<file path="src/rtl/tpu_pkg.sv">
// Shared definitions for the TPU tile scheduler.
// The array and global buffer use the same defaults.
package tpu_pkg;

  localparam int ARR_DEF   = 4;
  localparam int DIM_W_DEF = 4;
  localparam int CNT_W_DEF = 16;

  typedef enum logic [1:0] {
    IDLE   = 2'd0,
    ISSUE  = 2'd1,
    WAIT   = 2'd2,
    FINISH = 2'd3
  } state_t;

endpackage

</file>
<file path="src/rtl/tpu_tile_scheduler_if.sv">
// Tile command channel between the scheduler
// and the systolic array.
interface tpu_tile_scheduler_if #(
  parameter int ARR   = 4,
  parameter int DIM_W = 4
) ();

  localparam int SZ_W = $clog2(ARR) + 1;

  logic             cmd_valid;
  logic             cmd_ready;
  logic [DIM_W-1:0] cmd_row_base;
  logic [DIM_W-1:0] cmd_col_base;
  logic [SZ_W-1:0]  cmd_rows;
  logic [SZ_W-1:0]  cmd_cols;
  logic [DIM_W-1:0] cmd_k;
  logic             tile_done;

  modport master (
    output cmd_valid,
    output cmd_row_base,
    output cmd_col_base,
    output cmd_rows,
    output cmd_cols,
    output cmd_k,
    input  cmd_ready,
    input  tile_done
  );

  modport slave (
    input  cmd_valid,
    input  cmd_row_base,
    input  cmd_col_base,
    input  cmd_rows,
    input  cmd_cols,
    input  cmd_k,
    output cmd_ready,
    output tile_done
  );

endinterface

</file>
<file path="src/rtl/tpu_tile_scheduler_tile_counter.sv">
// Row-major tile walker: registered bases, clamped
// tile sizes and a last-tile flag.
module tile_counter
  import tpu_pkg::*;
#(
  parameter int ARR   = ARR_DEF,
  parameter int DIM_W = DIM_W_DEF
) (
  input  logic                    clk,
  input  logic                    rst,
  input  logic                    init,
  input  logic                    step,
  input  logic [DIM_W-1:0]        dim_m,
  input  logic [DIM_W-1:0]        dim_n,
  output logic [DIM_W-1:0]        row_base,
  output logic [DIM_W-1:0]        col_base,
  output logic [$clog2(ARR):0]    rows,
  output logic [$clog2(ARR):0]    cols,
  output logic                    last
);

  localparam int SZ_W = $clog2(ARR) + 1;
  localparam int EW   = DIM_W + 1;
  localparam logic [EW-1:0] ARR_E = EW'(ARR);

  logic [EW-1:0] rb_q;
  logic [EW-1:0] cb_q;
  logic [EW-1:0] rb_d;
  logic [EW-1:0] cb_d;
  logic [EW-1:0] m_e;
  logic [EW-1:0] n_e;
  logic          col_last;

  function automatic logic [SZ_W-1:0] clamp(
    input logic [EW-1:0] dim,
    input logic [EW-1:0] base
  );
    logic [EW-1:0] rem;
    rem = dim - base;
    if (rem >= ARR_E) return SZ_W'(ARR);
    return SZ_W'(rem);
  endfunction

  assign m_e      = {1'b0, dim_m};
  assign n_e      = {1'b0, dim_n};
  assign col_last = (cb_q + ARR_E) >= n_e;
  assign last     = col_last && ((rb_q + ARR_E) >= m_e);
  assign row_base = rb_q[DIM_W-1:0];
  assign col_base = cb_q[DIM_W-1:0];

  // next tile position: column inner, row outer
  always_comb begin
    rb_d = rb_q;
    cb_d = cb_q;
    if (init) begin
      rb_d = '0;
      cb_d = '0;
    end else if (step) begin
      if (col_last) begin
        cb_d = '0;
        rb_d = rb_q + ARR_E;
      end else begin
        cb_d = cb_q + ARR_E;
      end
    end
  end

  // register position and the clamped tile size
  always_ff @(posedge clk or negedge rst) begin
    if (!rst) begin
      rb_q <= '0;
      cb_q <= '0;
      rows <= '0;
      cols <= '0;
    end else if (init || step) begin
      rb_q <= rb_d;
      cb_q <= cb_d;
      rows <= clamp(m_e, rb_d);
      cols <= clamp(n_e, cb_d);
    end
  end

endmodule

</file>
<file path="src/rtl/tpu_tile_scheduler.sv">
// Issues ARR x ARR output tiles of one matmul
// to the systolic array, row-major.
module tpu_tile_scheduler
  import tpu_pkg::*;
#(
  parameter int ARR   = ARR_DEF,
  parameter int DIM_W = DIM_W_DEF,
  parameter int CNT_W = CNT_W_DEF
) (
  input  logic                 clk,
  input  logic                 rst,
  input  logic                 start,
  input  logic [DIM_W-1:0]     m,
  input  logic [DIM_W-1:0]     n,
  input  logic [DIM_W-1:0]     k,
  tpu_tile_scheduler_if.master cmd,
  output logic                 busy,
  output logic                 done,
  output logic                 err,
  output logic [CNT_W-1:0]     cycle_cnt
);

  state_t           state;
  logic [DIM_W-1:0] m_q;
  logic [DIM_W-1:0] n_q;
  logic [DIM_W-1:0] k_q;
  logic [DIM_W-1:0] dm;
  logic [DIM_W-1:0] dn;
  logic             zero_dim;
  logic             cnt_init;
  logic             cnt_step;
  logic             last;

  assign zero_dim = (m == '0) || (n == '0) || (k == '0);
  assign cnt_init = (state == IDLE) && start && !zero_dim;
  assign cnt_step = (state == WAIT) && cmd.tile_done && !last;
  assign dm       = (state == IDLE) ? m : m_q;
  assign dn       = (state == IDLE) ? n : n_q;
  assign cmd.cmd_k = k_q;

  tile_counter #(
    .ARR   (ARR),
    .DIM_W (DIM_W)
  ) u_tiles (
    .clk      (clk),
    .rst      (rst),
    .init     (cnt_init),
    .step     (cnt_step),
    .dim_m    (dm),
    .dim_n    (dn),
    .row_base (cmd.cmd_row_base),
    .col_base (cmd.cmd_col_base),
    .rows     (cmd.cmd_rows),
    .cols     (cmd.cmd_cols),
    .last     (last)
  );

  // control FSM with registered outputs and busy counter
  always_ff @(posedge clk or negedge rst) begin
    if (!rst) begin
      state         <= IDLE;
      m_q           <= '0;
      n_q           <= '0;
      k_q           <= '0;
      cmd.cmd_valid <= 1'b0;
      busy          <= 1'b0;
      done          <= 1'b0;
      err           <= 1'b0;
      cycle_cnt     <= '0;
    end else begin
      done <= 1'b0;
      err  <= 1'b0;
      if (busy && (cycle_cnt != '1))
        cycle_cnt <= cycle_cnt + 1'b1;
      unique case (state)
        IDLE: begin
          if (start) begin
            m_q       <= m;
            n_q       <= n;
            k_q       <= k;
            cycle_cnt <= '0;
            busy      <= 1'b1;
            if (zero_dim) begin
              state <= FINISH;
              done  <= 1'b1;
              err   <= 1'b1;
            end else begin
              state         <= ISSUE;
              cmd.cmd_valid <= 1'b1;
            end
          end
        end
        ISSUE: begin
          if (cmd.cmd_ready) begin
            state         <= WAIT;
            cmd.cmd_valid <= 1'b0;
          end
        end
        WAIT: begin
          if (cmd.tile_done) begin
            if (last) begin
              state <= FINISH;
              done  <= 1'b1;
            end else begin
              state         <= ISSUE;
              cmd.cmd_valid <= 1'b1;
            end
          end
        end
        FINISH: begin
          state <= IDLE;
          busy  <= 1'b0;
        end
        default: state <= IDLE;
      endcase
    end
  end

endmodule

</file>
<file path="src/flat_wrapper.sv">
// flat-port wrapper written by rule: the top's interface ports become plain ports
module tpu_tile_scheduler_flat import tpu_pkg::*;
#(
  parameter int ARR   = ARR_DEF,
  parameter int DIM_W = DIM_W_DEF,
  parameter int CNT_W = CNT_W_DEF
)
  (clk, rst, start, m, n, k, busy, done, err, cycle_cnt, cmd_cmd_valid, cmd_cmd_row_base, cmd_cmd_col_base, cmd_cmd_rows, cmd_cmd_cols, cmd_cmd_k, cmd_cmd_ready, cmd_tile_done);
  tpu_tile_scheduler_if #(.ARR(ARR), .DIM_W(DIM_W)) cmd_i ();
  input  logic clk;
  input  logic rst;
  input  logic start;
  input  logic [DIM_W-1:0] m;
  input  logic [DIM_W-1:0] n;
  input  logic [DIM_W-1:0] k;
  output logic busy;
  output logic done;
  output logic err;
  output logic [CNT_W-1:0] cycle_cnt;
  output wire logic [$bits(cmd_i.cmd_valid)-1:0] cmd_cmd_valid;
  output wire logic [$bits(cmd_i.cmd_row_base)-1:0] cmd_cmd_row_base;
  output wire logic [$bits(cmd_i.cmd_col_base)-1:0] cmd_cmd_col_base;
  output wire logic [$bits(cmd_i.cmd_rows)-1:0] cmd_cmd_rows;
  output wire logic [$bits(cmd_i.cmd_cols)-1:0] cmd_cmd_cols;
  output wire logic [$bits(cmd_i.cmd_k)-1:0] cmd_cmd_k;
  input wire logic [$bits(cmd_i.cmd_ready)-1:0] cmd_cmd_ready;
  input wire logic [$bits(cmd_i.tile_done)-1:0] cmd_tile_done;
  assign cmd_cmd_valid = cmd_i.cmd_valid;
  assign cmd_cmd_row_base = cmd_i.cmd_row_base;
  assign cmd_cmd_col_base = cmd_i.cmd_col_base;
  assign cmd_cmd_rows = cmd_i.cmd_rows;
  assign cmd_cmd_cols = cmd_i.cmd_cols;
  assign cmd_cmd_k = cmd_i.cmd_k;
  assign cmd_i.cmd_ready = cmd_cmd_ready;
  assign cmd_i.tile_done = cmd_tile_done;
  tpu_tile_scheduler #(.ARR(ARR), .DIM_W(DIM_W), .CNT_W(CNT_W)) u_core (.clk(clk), .rst(rst), .start(start), .m(m), .n(n), .k(k), .cmd(cmd_i), .busy(busy), .done(done), .err(err), .cycle_cnt(cycle_cnt));
endmodule
</file>
<file path="config.mk">
export PLATFORM = ihp-sg13g2
export DESIGN_NAME = tpu_tile_scheduler_flat
export DESIGN_NICKNAME = d
export VERILOG_FILES = /design/src/rtl/tpu_pkg.sv /design/src/rtl/tpu_tile_scheduler_if.sv /design/src/rtl/tpu_tile_scheduler_tile_counter.sv /design/src/rtl/tpu_tile_scheduler.sv /design/src/flat_wrapper.sv
export SDC_FILE = /design/constraint.sdc
export NUM_CORES = 1
export LEC_CHECK = 0
export ABC_AREA = 0
export BUFFER_PORTS_ARGS = -buffer_cell sg13g2_buf_2
export CAP_MARGIN = 20
export CORE_ASPECT_RATIO = 1.1
export CORE_MARGIN = 17
export CORE_UTILIZATION = 50
export DETAILED_ROUTE_END_ITERATION = 12
export GPL_TIMING_DRIVEN = 0
export PLACE_DENSITY_LB_ADDON = 0.08
export SLEW_MARGIN = 10
export SYNTH_ARGS = -nofsm -noshare
export SYNTH_HDL_FRONTEND = slang
export SYNTH_SLANG_ARGS = --single-unit
</file>
<file path="constraint.sdc">
create_clock -name clk -period 1.8 [get_ports clk]
set_input_delay 0.18 -clock clk [delete_from_list [all_inputs] [get_ports clk]]
set_output_delay 0.18 -clock clk [all_outputs]
set_load 0.005 [all_outputs]
</file>
Word level (Yosys, flattened, before mapping):

Index checks and enable logic that the tools add are counted.
Widths: inputs -> output; s select.

* register bits: 50
* bits of input ports: 17
* output and inout bits: 38
* word-level logic and storage cells: 91

* add/subtract/negate cells: 5
* $lt $le $gt $ge: 4
* equality and inequality tests: 9
* muxes and demuxes: 39
* reduce and logical (&&, ||, !) cells: 21

Operators by type and width (number)
* $mux 16: 3
* $mux 5: 6
* $add 16x1->16 const B: 1
* $ne 16x16->1 const B: 1
* $mux 1: 15
* $logic_not 4->1: 3
* $mux 3: 4
* $add 5x3->5 const B: 2
* $ge 5x3->1 const B: 2
* $ge 5x4->1: 2
* $mux 2: 5
* $ne 2x2->1 const B: 5
* $sub 4x5->5: 2
* $mux 4: 2
* $pmux 2 s4: 1
* $logic_and 1x1->1: 6
* $reduce_and 6->1: 1
* $eq 2x2->1 const B: 2
* $pmux 1 s2: 2
* $reduce_and 2->1: 2
* $logic_or 1x1->1: 3
* $pmux 1 s3: 1
* $reduce_and 3->1: 1
* $reduce_bool 3->1: 1
* 4 further kinds: 5

Longest topological paths before layout:

Gate-level depths: netlist of run 1.

* depth after elaboration: 13
* mapped depth: 12
* depth with buffers taken out: 10

Modules after synthesis:

From an unflattened synthesis of run 1, not the netlist that was laid out.

* cell total of the unflattened synthesis: 343
* area, all modules: 5453.9 µm²

By module, submodules not included
* tpu_tile_scheduler: instances 1, cells each 166, area an instance 3122.6 µm², sequential area each 1665.6 µm²
* tile_counter: instances 1, cells each 177, area an instance 2331.3 µm², sequential area each 783.8 µm²

Least setup slack after synthesis of run 1:

Ideal clock, no wire load.

* path type: register -> register
* start point: register u_core.state[1]
* end point: register u_core.u_tiles.rows[1]
* setup time: 128 ps
* arrival: 1788 ps
* required time: 1672 ps
* path slack: -116 ps
* cell stages (with the launch flop): 12
* path buffers: 1
* period minus slack after synthesis: 1916 ps
* cell sequence: dfrbpq_1 -> or2_1 -> buf_4 -> mux2_1 -> o21ai_1 -> a21oi_1 -> o21ai_1 -> or4_1 -> and4_1 -> nand4_1 -> or3_1 -> o21ai_1

* longest elaborated chain between the ends: 13
* elaborated cells on any way between the ends: 21
* those cells by class: add/sub: 1; order compare: 3; eq/ne: 1; mux: 8; reduce/logical: 8

Ends and longest elaborated chain
* from (decl): RTL line tpu_tile_scheduler.sv:23 `state_t state;`
* from (signal assigned): RTL line tpu_tile_scheduler.sv:61 `state <= IDLE;`
* from (signal assigned): RTL line tpu_tile_scheduler.sv:84 `state <= FINISH;`
* from (signal assigned): RTL line tpu_tile_scheduler.sv:88 `state <= ISSUE;`
* $logic_not 2->1: RTL line tpu_tile_scheduler.sv:35, tpu_tile_scheduler.sv:37, tpu_tile_scheduler.sv:38
* $mux 4, on equally long branches: RTL line tpu_tile_scheduler.sv:38, tpu_tile_scheduler.sv:37
* $ge 5x4->1, on equally long branches: RTL line tpu_tile_scheduler_tile_counter.sv:46, tpu_tile_scheduler_tile_counter.sv:47
* $logic_and 1x1->1: RTL line tpu_tile_scheduler_tile_counter.sv:47 `assign last = col_last && ((rb_q + ARR_E) >= m_e);`
* $logic_not 1->1: RTL line tpu_tile_scheduler.sv:36 `assign cnt_step = (state == WAIT) && cmd.tile_done && !last;`
* $logic_and 1x1->1: RTL line tpu_tile_scheduler.sv:36
* $mux 5: RTL line tpu_tile_scheduler_tile_counter.sv:58 `end else if (step) begin`
* $mux 5: RTL line tpu_tile_scheduler_tile_counter.sv:55 `if (init) begin`
* $sub 4x5->5: RTL line tpu_tile_scheduler_tile_counter.sv:39 `rem = dim - base;`
* $ge 5x3->1: RTL line tpu_tile_scheduler_tile_counter.sv:40 `if (rem >= ARR_E) return SZ_W'(ARR);`
* $mux 1: RTL line tpu_tile_scheduler_tile_counter.sv:40
* $mux 1: RTL line tpu_tile_scheduler_tile_counter.sv:75 `end else if (init || step) begin`
* $mux 3: RTL line tpu_tile_scheduler_tile_counter.sv:41 `return SZ_W'(rem);`
* to (signal assigned): RTL line tpu_tile_scheduler_tile_counter.sv:78 `rows <= clamp(m_e, rb_d);`
* to (decl): RTL line tpu_tile_scheduler_tile_counter.sv:17 `output logic [$clog2(ARR):0] rows,`

Parallel ways exist; a longest one is shown, timed or not. The select of a mux whose other input is x is not followed.
A chain may end at the register's enable or synchronous reset.

Worst setup path in the final report of run 1:

* start point: register u_core.state[1]
* end point: register u_core.u_tiles.rows[0]

The elaborated chain is that of the path after synthesis.

==> impl_results.md, run 1 <==
- N_diodes: 0
- Final Critical Period: about 2200 ps
- Die H: around 150 um
- Post-route DRC: 0
- Worst path required time: roughly 1900 ps
- Cell depth of the worst flop-to-flop path: 16
- Hold path startpoint: m[2]
- Setup crit end kind: register
- Hold depth: 3
- CP startpoint kind: register
- Post-Route WL: ~13 mm
- Slew headroom: 84.79%
- Well Taps: 0
- Leak: 278.4 nW
- # clock sinks: 50
- Placed cells: approximately 450
- Clock Skews: approximately 9 ps
- Cells after Synth: 377
- Final hold vios: 0
- Max IR drop VDD: ~7700 uV
- Syn Std Cell Area: about 5700 um^2
- Final period util: 123.3%
- Worst-path clk slew: about 50 ps
- Clock Path Buffers: 2
- Max Clock Freq: approximately 0.45 GHz
- Worst slack, placed: -759.2 ps
- Max-slew violation count: 0
- Via count: slightly above 3k
- Worst hold margin: 136.3 ps
- Worst hold path class: in -> reg
- Failing checks: negative setup slack
- Post-synthesis sequential element count: 50
- Number of max-cap violations: 0
- Distinct cell type count after synthesis: 31
- Max-fanout violation count: 0
- Area Overhead vs Synth: 27.50%
- ANT nets after route: 0
- Worst-margin pin slew: 381.4 ps
- TritonRoute pass-1 iters: 4
- Avg WL per Cell: around 24 um
- Die ar.: roughly 20000 um^2
- Root buf cell: buf_4
- WS Path Type: reg -> reg
- First DRT Iteration DRCs: between 200 and 250
- GRT Total Usage: about 8.8%
- Setup crit start: u_core.state[1]$_DFFE_PN0P_
- Final setup fails: 16
- Yosys synthesis warning count: 1
- Largest net degree at the start of global routing: 9
- Vias/cell: between 5 and 6
- Port bufs: 54
- CTS Buf Count: 9
- Number of H-tree levels: 3
- Non-Filler Instances: between 500 and 600
- Core area: ~11000 um^2
- Syn Nets: slightly below 400
- CTS tree: done
- Power Density: around 720 nW/um^2
- Crit Reg-Reg Startpoint: u_core.state[1]$_DFFE_PN0P_
- Critical Path AT: approximately 2300 ps
- Final WS setup: -419.1 ps
- I/O Pins: 55
- Sequential element share of the synthesized area: 42.72%
- Vias in the first global route: around 3.2k
- Die Wd: around 140 um
- Initial Utilization: 51.40%
- Total Nets Final: ~540
- Proportion of layout cells with a drive suffix above 1: between 20% and 30%
- Syn avg cell area: roughly 15 um^2
- RSZ-0062 raised after global routing: true
- Std cell rows: 29
- Routability cong.: a little over 0.5
- Total gr overflow: 0
- First-pass GRT wire length: between 15 and 20 mm
- Maximum fanout along the worst path: 6
- Fill cells: 591
- Clock insertion delay at the later pin of the skew report: ~240 ps
- Dpl hpwl: slightly above 9 mm
- Run status: finished, violations left
- Most frequent cells in the layout: buf_1, buf_2, dfrbpq_1
- Initial antenna violation count: 0
cell families (layout without fill, tap and decap cells):
family / Yosys count / in the layout / share of synthesized area, %
multiplexers: 24 / 24 / 7.595
XOR/XNOR: 20 / 20 / 5.063
AND/OR/NAND/NOR: 171 / 171 / 27.22
AO/OA/AOI/OAI: 69 / 69 / 12.28
flip-flops: 50 / 50 / 42.72
buffers and inverters: 43 / 188 / 5.127
per-stage QoR:
| stage | power (W) | cell area [um^2] | util [%] | TNS [ps] |
|---|---|---|---|---|
| 6_report | 0.005273 | 7310 | 65.53 | -3579 |
| 5_1_grt | 0.005604 | 7310 | 65.53 | -5541 |
| 4_1_cts | 0.005113 | 7198 | 64.53 | -2084 |
| 3_5_place_dp | 0.003982 | 6405 | 57.42 | -7905 |
| 3_3_place_gp | 0.003881 | 6252 | 56.05 | -4259 |
| 2_1_floorplan | 0.003391 | 5763 | - | -257.9 |
power breakdown:
group / internal (W) / total [W] / switching, W
Clock: 0.000195 / 0.000448 / 0.000254
Sequential: 0.00191 / 0.00204 / 0.000126
Combinational: 0.00149 / 0.00279 / 0.00129
Total: 0.00360 / 0.00527 / 0.00167
final timing paths:
path,to,slack [ps]
max,u_core.u_tiles.rows[0]$_DFFE_PN0P_,-420
min,u_core.m_q[2]$_DFFE_PN0P_,140
max reg2reg,u_core.u_tiles.rows[0]$_DFFE_PN0P_,-420
min reg2reg,u_core.u_tiles.rows[1]$_DFFE_PN0P_,290
max in group asynchronous,u_core.u_tiles.cb_q[0]$_DFFE_PN0P_,930
min in group asynchronous,u_core.u_tiles.cols[1]$_DFFE_PN0P_,300
per-layer routing:
metal | vias up | global-route usage (%) | wire length, um
Metal5 | - | 0 | 0
Metal4 | 0 | 1.022 | 530
Metal3 | 69 | 14.15 | 5752
Metal2 | 1409 | 20.54 | 6321
Metal1 | 1637 | - | -
Yosys cell counts:
master,number,area (um^2)
a21oi_2,1,14.52
inv_1,20,108.9
buf_4,2,29.03
nand2b_1,7,63.50
nand2_1,30,217.7
buf_2,2,18.14
dfrbpq_1,50,2449
or2_1,7,63.50
o21ai_1,36,326.6
nor2_2,1,10.89
nor4_1,8,87.09
and3_1,6,76.20
a21oi_1,15,136.1
and2_1,13,117.9
nor2_1,39,283.0
or3_1,4,50.80
mux2_1,24,435.5
a21o_1,5,63.50
nor3_1,11,99.79
nand4_1,9,97.98
nand3b_1,4,50.80
a221oi_1,9,130.6
a22oi_1,3,32.55
nor3_2,1,16.33
xnor2_1,10,145.2
xor2_1,10,145.2
and4_1,5,72.58
nor2b_1,11,99.79
or4_1,3,43.55
buf_1,19,137.9
nand3_1,12,108.9
state kept, by name, indices dropped and copies added (netlist names):
signal / count
u_core.busy: 1
u_core.cmd.cmd_k: 4
u_core.cmd.cmd_valid: 1
u_core.cycle_cnt: 16
u_core.done: 1
u_core.err: 1
u_core.m_q: 4
u_core.n_q: 4
u_core.state: 2
u_core.u_tiles.cb_q: 5
u_core.u_tiles.cols: 3
u_core.u_tiles.rb_q: 5
u_core.u_tiles.rows: 3
area by class of cell:
type,instances,area [um^2],area share [%]
plain buffers,21,210.5,2.879
clock buffers,9,130.6,1.787
clock inverters,6,32.66,0.4468
inverters,20,110.7,1.514
multi-input cells,284,3108,42.52
flip-flops and latches,50,2453,33.56
repair buffers,132,1265,17.30
repair_timing:
action / CTS / global route
setup endpoints to repair: 17 / 19
pin swaps: 31 / 22
gates resized for setup: 37 / 23
hold buffers: 0 / 0
setup buffers: 60 / 7
worst max-delay path: stages (launching register included):
cell,delay [ps]
dfrbpq_2,210
or2_1,100
buf_2,100
mux2_1,170
a221oi_1,160
buf_2,120
buf_1,80
and3_1,110
a221oi_1,40
buf_2,120
buf_8,90
buf_16,70
or4_1,180
and3_1,90
a221oi_1,210
a21oi_2,130
o21ai_1,100
(Power assumes the default switching activity.)
==> run 2: changes to the inputs <==
Settings changed: ABC_AREA 0 to 1.
==> run 2 against run 1 <==
Net effect: the flow still finishes with violations (negative setup slack); final cell count down 8.4%; register-to-register slack improved by 310 ps; combinational power shrank 27%; core utilization is 0.63 points lower; hold slack worse by 45 ps; worst setup slack improved by 310 ps; critical path type unchanged; largest power group is now sequential cells; highest routed layer unchanged.
==> impl_results.md, run 2 <==
- Placed cells: 427 (was 452)
- Routability cong.: 0.5057 (was 0.5066)
- Hold path startpoint: start (was m[2])
- Area contributors post-synth: dfrbpq_1, nand2_1, nor2_1, inv_1, a21oi_1 (was dfrbpq_1, mux2_1, o21ai_1, nor2_1, nand2_1)
- Via count: 2596 (was 3115)
- Final Power: 0.004578 W (was 0.005273 W)
- Power Density: 719.9 nW/um^2 (was 721.3 nW/um^2)
- Final Critical Period: 1905 ps (was 2219 ps)
- Critical Path AT: 2020 ps (was 2320 ps)
- Slew headroom: 89.74% (was 84.79%)
- Proportion of layout cells with a drive suffix above 1: 29.08% (was 23.37%)
- Vias/cell: 5.431 (was 5.967)
- Worst-path clk slew: 50 ps (about the same)
- Syn Nets: 376 (was 394)
- I/O Pins: 55 (unchanged)
- Distinct cell type count after synthesis: 30 (was 31)
- Avg WL per Cell: 21.42 um (was 24.15 um)
- End of the worst hold path: u_core.cycle_cnt[13]$_DFF_PN0_ (was u_core.m_q[2]$_DFFE_PN0P_)
- Area Overhead vs Synth: 23.81% (was 27.50%)
- CTS Buf Count: 9 (unchanged)
- Clock insertion delay at the later pin of the skew report: 230 ps (was 240 ps)
- Max Clock Freq: 0.5249 GHz (was 0.4506 GHz)
- Most common cell in the netlist: nand2_1 (was dfrbpq_1)
- Total Nets Final: 491 (was 535)
- Initial antenna violation count: 0 (unchanged)
- Leak: 246.3 nW (was 278.4 nW)
- Crit Reg-Reg Startpoint: u_core.state[0]$_DFFE_PN0P_ (was u_core.state[1]$_DFFE_PN0P_)
- First DRT Iteration DRCs: 164 (was 223)
- Die Wd: 130.6 um (was 136.1 um)
- Well Taps: 0 (unchanged)
- Clock Skews: 8.478 ps (was 8.842 ps)
- Max-slew violation count: 0 (unchanged)
- Worst-margin pin slew: 257.3 ps (was 381.4 ps)
- N_diodes: 0 (unchanged)
- Largest Register: u_core.cycle_cnt (unchanged)
- Final WS setup: -105.0 ps (was -419.1 ps)
- Most frequent cells in the layout: buf_2, buf_1, inv_1, dfrbpq_1, nor2_1 (was buf_1, buf_2, dfrbpq_1)
- Total gr overflow: 0 (unchanged)
- Reg2reg end: u_core.u_tiles.rows[2]$_DFFE_PN0P_ (was u_core.u_tiles.rows[0]$_DFFE_PN0P_)
- Syn avg cell area: 14.31 um^2 (was 15.21 um^2)
- RSZ-0062 raised after global routing: true (unchanged)
- CTS tree: done (unchanged)
- Switching share of power: 32.68% (was 31.75%)
- Worst path required time: 1920 ps (was 1900 ps)
- Run status: finished, violations left (unchanged)
- Pint: 0.003082 W (was 0.003598 W)
- Final period util: 105.8% (was 123.3%)
- Sequential element share of the synthesized area: 47.69% (was 42.72%)
- Final hold vios: 0 (unchanged)
- Hold depth: 2 (was 3)
- Worst hold margin: 91.62 ps (was 136.3 ps)
- Yosys synthesis warning count: 1 (unchanged)
- Cell depth of the worst flop-to-flop path: 20 (was 16)
- Post-synth top area cell: dfrbpq_1 (unchanged)
- Post-synthesis sequential element count: 50 (unchanged)
- Switching pwr: 0.001496 W (was 0.001674 W)
- Ys flop type: dfrbpq_1 (unchanged)
- Gate power share: 44.3% (was 52.8%)
- TritonRoute pass-1 iters: 4 (unchanged)
- Post-route DRC: 0 (unchanged)
- Largest registers: u_core.cycle_cnt (16), u_core.u_tiles.cb_q (5), u_core.u_tiles.rb_q (5) (unchanged)
- Final setup fails: 6 (was 16)
- Flop2flop setup slack: -110 ps (was -420 ps)
- Largest net degree at the start of global routing: 9 (unchanged)
- Std cell rows: 27 (was 29)
- Synth cell count leaders: nand2_1, dfrbpq_1, nor2_1 (was dfrbpq_1, nor2_1, o21ai_1)
- Die H: 140.3 um (was 146.3 um)
- Number of H-tree levels: 3 (unchanged)
- Setup_tns: -401.4 ps (was -3579 ps)
- Max-fanout violation count: 0 (unchanged)
- Max IR drop VDD: 6853 uV (was 7650 uV)
- Number of max-cap violations: 0 (unchanged)
- Post-Route WL: 10.24 mm (was 12.60 mm)
- Worst hold path class: in -> reg (unchanged)
- Port bufs: 54 (unchanged)
- Root buf cell: buf_4 (unchanged)
- GRT Total Usage: 7.735% (was 8.760%)
- Vias in the first global route: 2615 (was 3163)
- Max reg flops: 16 (unchanged)
- Clock share of power: 9.7% (was 8.5%)
- ANT nets after route: 0 (unchanged)
- # clock sinks: 50 (unchanged)
- Share of the synthesized area in the top cell type: 47.69% (was 42.72%)
- Syn Std Cell Area: 5137 um^2 (was 5734 um^2)
- Commonest non-fill, non-tap cell in the layout: buf_2
- Flop pwr share: 46.0% (was 38.7%)
- Failing checks: negative setup slack (unchanged)
- Non-Filler Instances: 478 (was 522)
- CP startpoint kind: register (unchanged)
- Maximum fanout along the worst path: 7 (was 6)
- Dpl hpwl: 7.649 mm (was 9.109 mm)
- Die ar.: 18330 um^2 (was 19910 um^2)
- WS Path Type: reg -> reg (unchanged)
- Cells after Synth: 359 (was 377)
- Setup crit end kind: register (unchanged)
- First-pass GRT wire length: 15.98 mm (was 19.97 mm)
- Initial Utilization: 52.43% (was 51.40%)
- Core area: 9798 um^2 (was 11150 um^2)
- Clock Path Buffers: 2 (unchanged)
==> run 2: cell count changes after synthesis, sizes merged, moves of 12 or more <==
cell,before,now
inv,20,45
nand2,30,67
mux2,24,2
o21ai,36,8
nor2,40,54
and2,13,1
a21oi,16,30
==> run 2: through the flow <==
step	setup WS [ps]	util, %	cell area [um^2]
detailed placement	-519.0	58.54	5735
floorplan	-8.689	-	5144
global placement	-285.4	57.50	5634
CTS	-69.62	63.46	6218
global route	-232.9	64.91	6359
finish	-105.0	64.91	6359
==> run 2: critical path, stage by stage (launching register included) <==
cell	delay, ps
dfrbpq_2	210
nor2_2	110
buf_8	100
buf_16	70
nor2_2	30
nor3_2	100
nand2_2	60
nand2_2	40
nand2_2	50
a21oi_2	80
nand3_1	90
buf_4	120
nand2_2	40
nand4_1	160
a21oi_2	120
xnor2_1	100
nand2_1	70
nor2_2	80
nand2_2	60
nand2_1	40
nand2_1	50
==> run 2: area by class of cell <==
cell class	instances	area (um^2)
buffer	15	145.2
clock buffer	9	130.6
clock inverter	6	32.66
fill	530	3438
inverter	45	263.1
multi-input combinational	249	2399
sequential	50	2459
timing repair buffer	104	930.8
==> run 2: cell families after synthesis <==
| group | count (synthesis) | share of synthesized area (%) |
|---|---|---|
| simple gates | 193 | 32.00 |
| buf+inv | 60 | 7.665 |
| flops | 50 | 47.69 |
| compound gates | 42 | 8.548 |
| xor+xnor | 12 | 3.391 |
| mux | 2 | 0.7065 |
==> run 2: timing repair <==
item,4_1_cts,5_1_grt
endpoints found under the setup margin,11,8
setup buffers,27,11
hold buffers,0,0
pin swaps,13,9
gates resized for setup,26,21
==> run 2: how the worst max path moves through the flow <==
stage	startpoint	endpoint	slack, ps	cells past startpoint
after global routing	u_core.state[0]$_DFFE_PN0P_	u_core.u_tiles.rows[2]$_DFFE_PN0P_	-230	22
after global placement	u_core.state[0]$_DFFE_PN0P_	u_core.u_tiles.cols[2]$_DFFE_PN0P_	-290	19
after floorplan	u_core.state[0]$_DFFE_PN0P_	u_core.u_tiles.cols[2]$_DFFE_PN0P_	-9	19
final	u_core.state[0]$_DFFE_PN0P_	u_core.u_tiles.rows[2]$_DFFE_PN0P_	-110	20
after detailed placement	u_core.state[0]$_DFFE_PN0P_	u_core.u_tiles.cols[2]$_DFFE_PN0P_	-520	20
after CTS	u_core.state[1]$_DFFE_PN0P_	u_core.u_tiles.rows[2]$_DFFE_PN0P_	-70	20
==> run 2: power groups by stage <==
stage                     registers, W  logic [W]  clock network, W
after global routing           0.00213    0.00224          0.000496
after floorplan                0.00210    0.00120                 0
after global placement         0.00212    0.00159                 0
after detailed placement       0.00213    0.00165                 0
after CTS                      0.00210    0.00193          0.000460
final                          0.00210    0.00203          0.000444
==> run 2: per-layer routing <==
metal	part of all wire, %	routed length [um]	vias to the layer above	GRT usage (%)
Metal3	41	4212	59	11.46
Metal2	55	5597	1121	20.12
Metal1	-	-	1416	-
Metal5	0	0	-	0
Metal4	4.2	427	0	0.6821
==> run 3: changes to the inputs <==
Settings changed: SYNTH_HIERARCHICAL set to 1.
==> run 3 against run 2 <==
Net effect: the run still ends with negative setup slack unresolved; global-route usage hardly changed; combinational power is 8% higher; register-to-register slack worse by 520 ps; critical path type unchanged; largest cell class unchanged.
==> impl_results.md, run 3 <==
- Run status: finished, violations left (unchanged)
- Failing checks: negative setup slack (unchanged)
- Max-fanout violation count: 0 (unchanged)
- Commonest non-fill, non-tap cell in the layout: buf_1 (was buf_2)
- Sequential element share of the synthesized area: 47.44% (was 47.69%)
- Post-place instance area: 5864 um^2 (was 5735 um^2)
- Cells after Synth: 365 (was 359)
- CTS Buf Count: 9 (unchanged)
- Initial Utilization: 52.44% (was 52.43%)
- Final hold vios: 0 (unchanged)
- Max reg flops: 16 (unchanged)
- Distinct cell type count after synthesis: 32 (was 30)
- Max IR drop VDD: 12160 uV (was 6853 uV)
- Largest net degree at the start of global routing: 9 (unchanged)
- Dpl hpwl: 7.522 mm (was 7.649 mm)
- Yosys synthesis warning count: 5 (was 1)
- Worst-path clk slew: 50 ps (about the same)
- Post-synthesis sequential element count: 50 (unchanged)
- CTS Hold Bufs: 0 (unchanged)
- Via count: 2621 (was 2596)
- Area Overhead vs Synth: 27.02% (was 23.81%)
- Well Taps: 0 (unchanged)
- CTS tree: done (unchanged)
- Std cell rows: 27 (unchanged)
- Initial antenna violation count: 0 (unchanged)
- WS Path Type: reg -> reg (unchanged)
- Leak: 241.4 nW (was 246.3 nW)
- Final instance area: 6559 um^2 (was 6359 um^2)
- First DRT Iteration DRCs: 185 (was 164)
- Final Critical Period: 2422 ps (was 1905 ps)
- Syn avg cell area: 14.15 um^2 (was 14.31 um^2)
- Proportion of layout cells with a drive suffix above 1: 30.55% (was 29.08%)
- Routability cong.: 0.4715 (was 0.5057)
- ANT nets after route: 0 (unchanged)
- Max Clock Freq: 0.4129 GHz (was 0.5249 GHz)
- RSZ-0062 raised after global routing: true (unchanged)
- Avg WL per Cell: 20.67 um (was 21.42 um)
- Port bufs: 54 (unchanged)
- Die ar.: 18400 um^2 (was 18330 um^2)
- Non-Filler Instances: 491 (was 478)
- Largest registers: u_core/cycle_cnt (16), u_core/u_tiles/cb_q (5), u_core/u_tiles/rb_q (5) (was u_core.cycle_cnt (16), u_core.u_tiles.cb_q (5), u_core.u_tiles.rb_q (5))
- Clock Path Buffers: 2 (unchanged)
- I/O Pins: 55 (unchanged)
- Fill cells: 520 (was 530)
- TritonRoute pass-1 iters: 4 (unchanged)
- Worst-margin pin slew: 278.1 ps (was 257.3 ps)
- Max-slew violation count: 0 (unchanged)
- Total Nets Final: 504 (was 491)
- Area contributors post-synth: dfrbpq_1, nor2_1, nand2_1, inv_1, a21oi_1 (was dfrbpq_1, nand2_1, nor2_1, inv_1, a21oi_1)
- Syn Std Cell Area: 5164 um^2 (was 5137 um^2)
- CP startpoint kind: register (unchanged)
- Synth cell count leaders: nor2_1, dfrbpq_1, inv_1 (was nand2_1, dfrbpq_1, nor2_1)
- Final setup fails: 13 (was 6)
- Post-route DRC: 0 (unchanged)
- Syn Nets: 382 (was 376)
- Most common cell in the netlist: nor2_1 (was nand2_1)
- Core area: 9847 um^2 (was 9798 um^2)
- Root buf cell: buf_4 (unchanged)
- Total gr overflow: 0 (unchanged)
- Worst path required time: 1910 ps (was 1920 ps)
- Vias in the first global route: 2749 (was 2615)
- Post-synth top area cell: dfrbpq_1 (unchanged)
- Worst hold margin: 105.2 ps (was 91.62 ps)
- Maximum fanout along the worst path: 8 (was 7)
- # clock sinks: 50 (unchanged)
- Slew headroom: 88.91% (was 89.74%)
- N_diodes: 0 (unchanged)
- Final period util: 134.5% (was 105.8%)
- Share of the synthesized area in the top cell type: 47.44% (was 47.69%)
- Placed cells: 434 (was 427)
- Ys flop type: dfrbpq_1 (unchanged)
- Critical Path AT: 2540 ps (was 2020 ps)
- Post-Route WL: 10.15 mm (was 10.24 mm)
- Die H: 140.6 um (was 140.3 um)
- Largest Register: u_core/cycle_cnt (was u_core.cycle_cnt)
- Vias/cell: 5.338 (was 5.431)
- Worst hold path class: in -> reg (unchanged)
- Clock Skews: 9.912 ps (was 8.478 ps)
- Number of H-tree levels: 3 (unchanged)
- Setup crit end kind: register (unchanged)
- First-pass GRT wire length: 16.08 mm (was 15.98 mm)
- Number of max-cap violations: 0 (unchanged)
- GRT Total Usage: 7.693% (was 7.735%)
- Die Wd: 130.9 um (was 130.6 um)
- Power Density: 715.8 nW/um^2 (was 719.9 nW/um^2)
- Clock insertion delay at the later pin of the skew report: 230 ps (about the same)
- Most frequent cells in the layout: buf_1, buf_2, nor2_1 (was buf_2, buf_1, inv_1, dfrbpq_1, nor2_1)
- Final WS setup: -621.8 ps (was -105.0 ps)
run 3: cell types whose count changed in the layout (fill, tap and decap cells not counted), sizes merged, moves of 3 or more:
cell	delta
nand2	-9
nand3	+3
nor2b	-3
nor3	-3
nor2	+16
inv	+9
buf	+7
run 3: final cells by class:
cell class | instances | area [um^2] | area share (%)
sequential | 50 | 2453 | 37.40
buffer | 14 | 163.3 | 2.490
multi-input combinational | 246 | 2388 | 36.40
clock inverter | 6 | 32.66 | 0.4979
timing repair buffer | 112 | 1063 | 16.21
inverter | 54 | 328.4 | 5.007
clock buffer | 9 | 130.6 | 1.992
run 3: logic make-up (layout without fill, tap and decap cells):
| family | after synthesis | count (layout) | synth area share, % |
|---|---|---|---|
| and+or+nand+nor | 188 | 188 | 32.08 |
| xor gates and xnor gates | 10 | 10 | 2.811 |
| buffers and inverters | 69 | 195 | 8.503 |
| AOI/OAI and AO/OA | 48 | 48 | 9.169 |
| DFF | 50 | 50 | 47.44 |
run 3: routing by layer:
metal,global-route usage (%),vias to the layer above,routed length [um]
Metal5,0,-,0
Metal4,0.8065,0,276
Metal2,19.98,1146,5788
Metal3,11.31,34,4086
Metal1,-,1441,-
run 3: metrics by stage:
step	util, %	TNS, ps	total power [W]	worst slack [ps]
final	66.61	-4407	0.004695	-621.8
after detailed placement	59.55	-11610	0.003800	-1251
after floorplan	-	-1032	0.003335	-207.4
after global routing	66.61	-7348	0.005006	-848.6
after global placement	58.45	-3510	0.003723	-571.4
after CTS	65.19	-5421	0.004569	-575.9
run 3: critical path, stage by stage, from the launching register on:
cell and delay [ps]:
dfrbpq_2 200, nor2_2 60, buf_16 80, buf_16 70
buf_16 70, a21oi_2 90, a22oi_1 100, a221oi_1 130
a221oi_1 70, nor2_1 80, a22oi_1 90, buf_1 90
nor4_2 180, buf_1 130, inv_2 40, nor3_2 110
nand2_2 90, nand2_2 50, xor2_1 150, buf_1 110
xor2_1 140, inv_1 70, nand3_1 50, nand2_1 50
run 3: power breakdown:
| group | internal, W | switching [W] | total (W) |
|---|---|---|---|
| clock | 0.000195 | 0.000251 | 0.000446 |
| sequential | 0.00193 | 0.000137 | 0.00206 |
| combinational | 0.00104 | 0.00114 | 0.00219 |
| total | 0.00316 | 0.00153 | 0.00469 |
run 3: worst paths after layout:
| check | slack (ps) | end | start | cells past startpoint |
|---|---|---|---|---|
| worst max register to register | -620 | u_core/u_tiles/cols[1]$_DFFE_PN0P_ | u_core/state[1]$_DFFE_PN0P_ | 23 |
| worst min-delay path | 110 | u_core/cycle_cnt[12]$_DFF_PN0_ | start | 2 |
| worst max-delay path | -620 | u_core/u_tiles/cols[1]$_DFFE_PN0P_ | u_core/state[1]$_DFFE_PN0P_ | 23 |
| worst min register to register | 290 | u_core/cmd.cmd_valid$_DFFE_PN0P_ | u_core/cmd.cmd_valid$_DFFE_PN0P_ | 2 |
| min in group asynchronous | 280 | u_core/u_tiles/rows[2]$_DFFE_PN0P_ | rst | 2 |
| max in group asynchronous | 1190 | u_core/n_q[0]$_DFFE_PN0P_ | rst | 3 |
run 3: repair_timing:
item                                    in CTS  in global routing
endpoints found under the setup margin      17                 17
resized for setup                           25                 16
pin swaps                                   22                 17
setup buffers                               43                 19
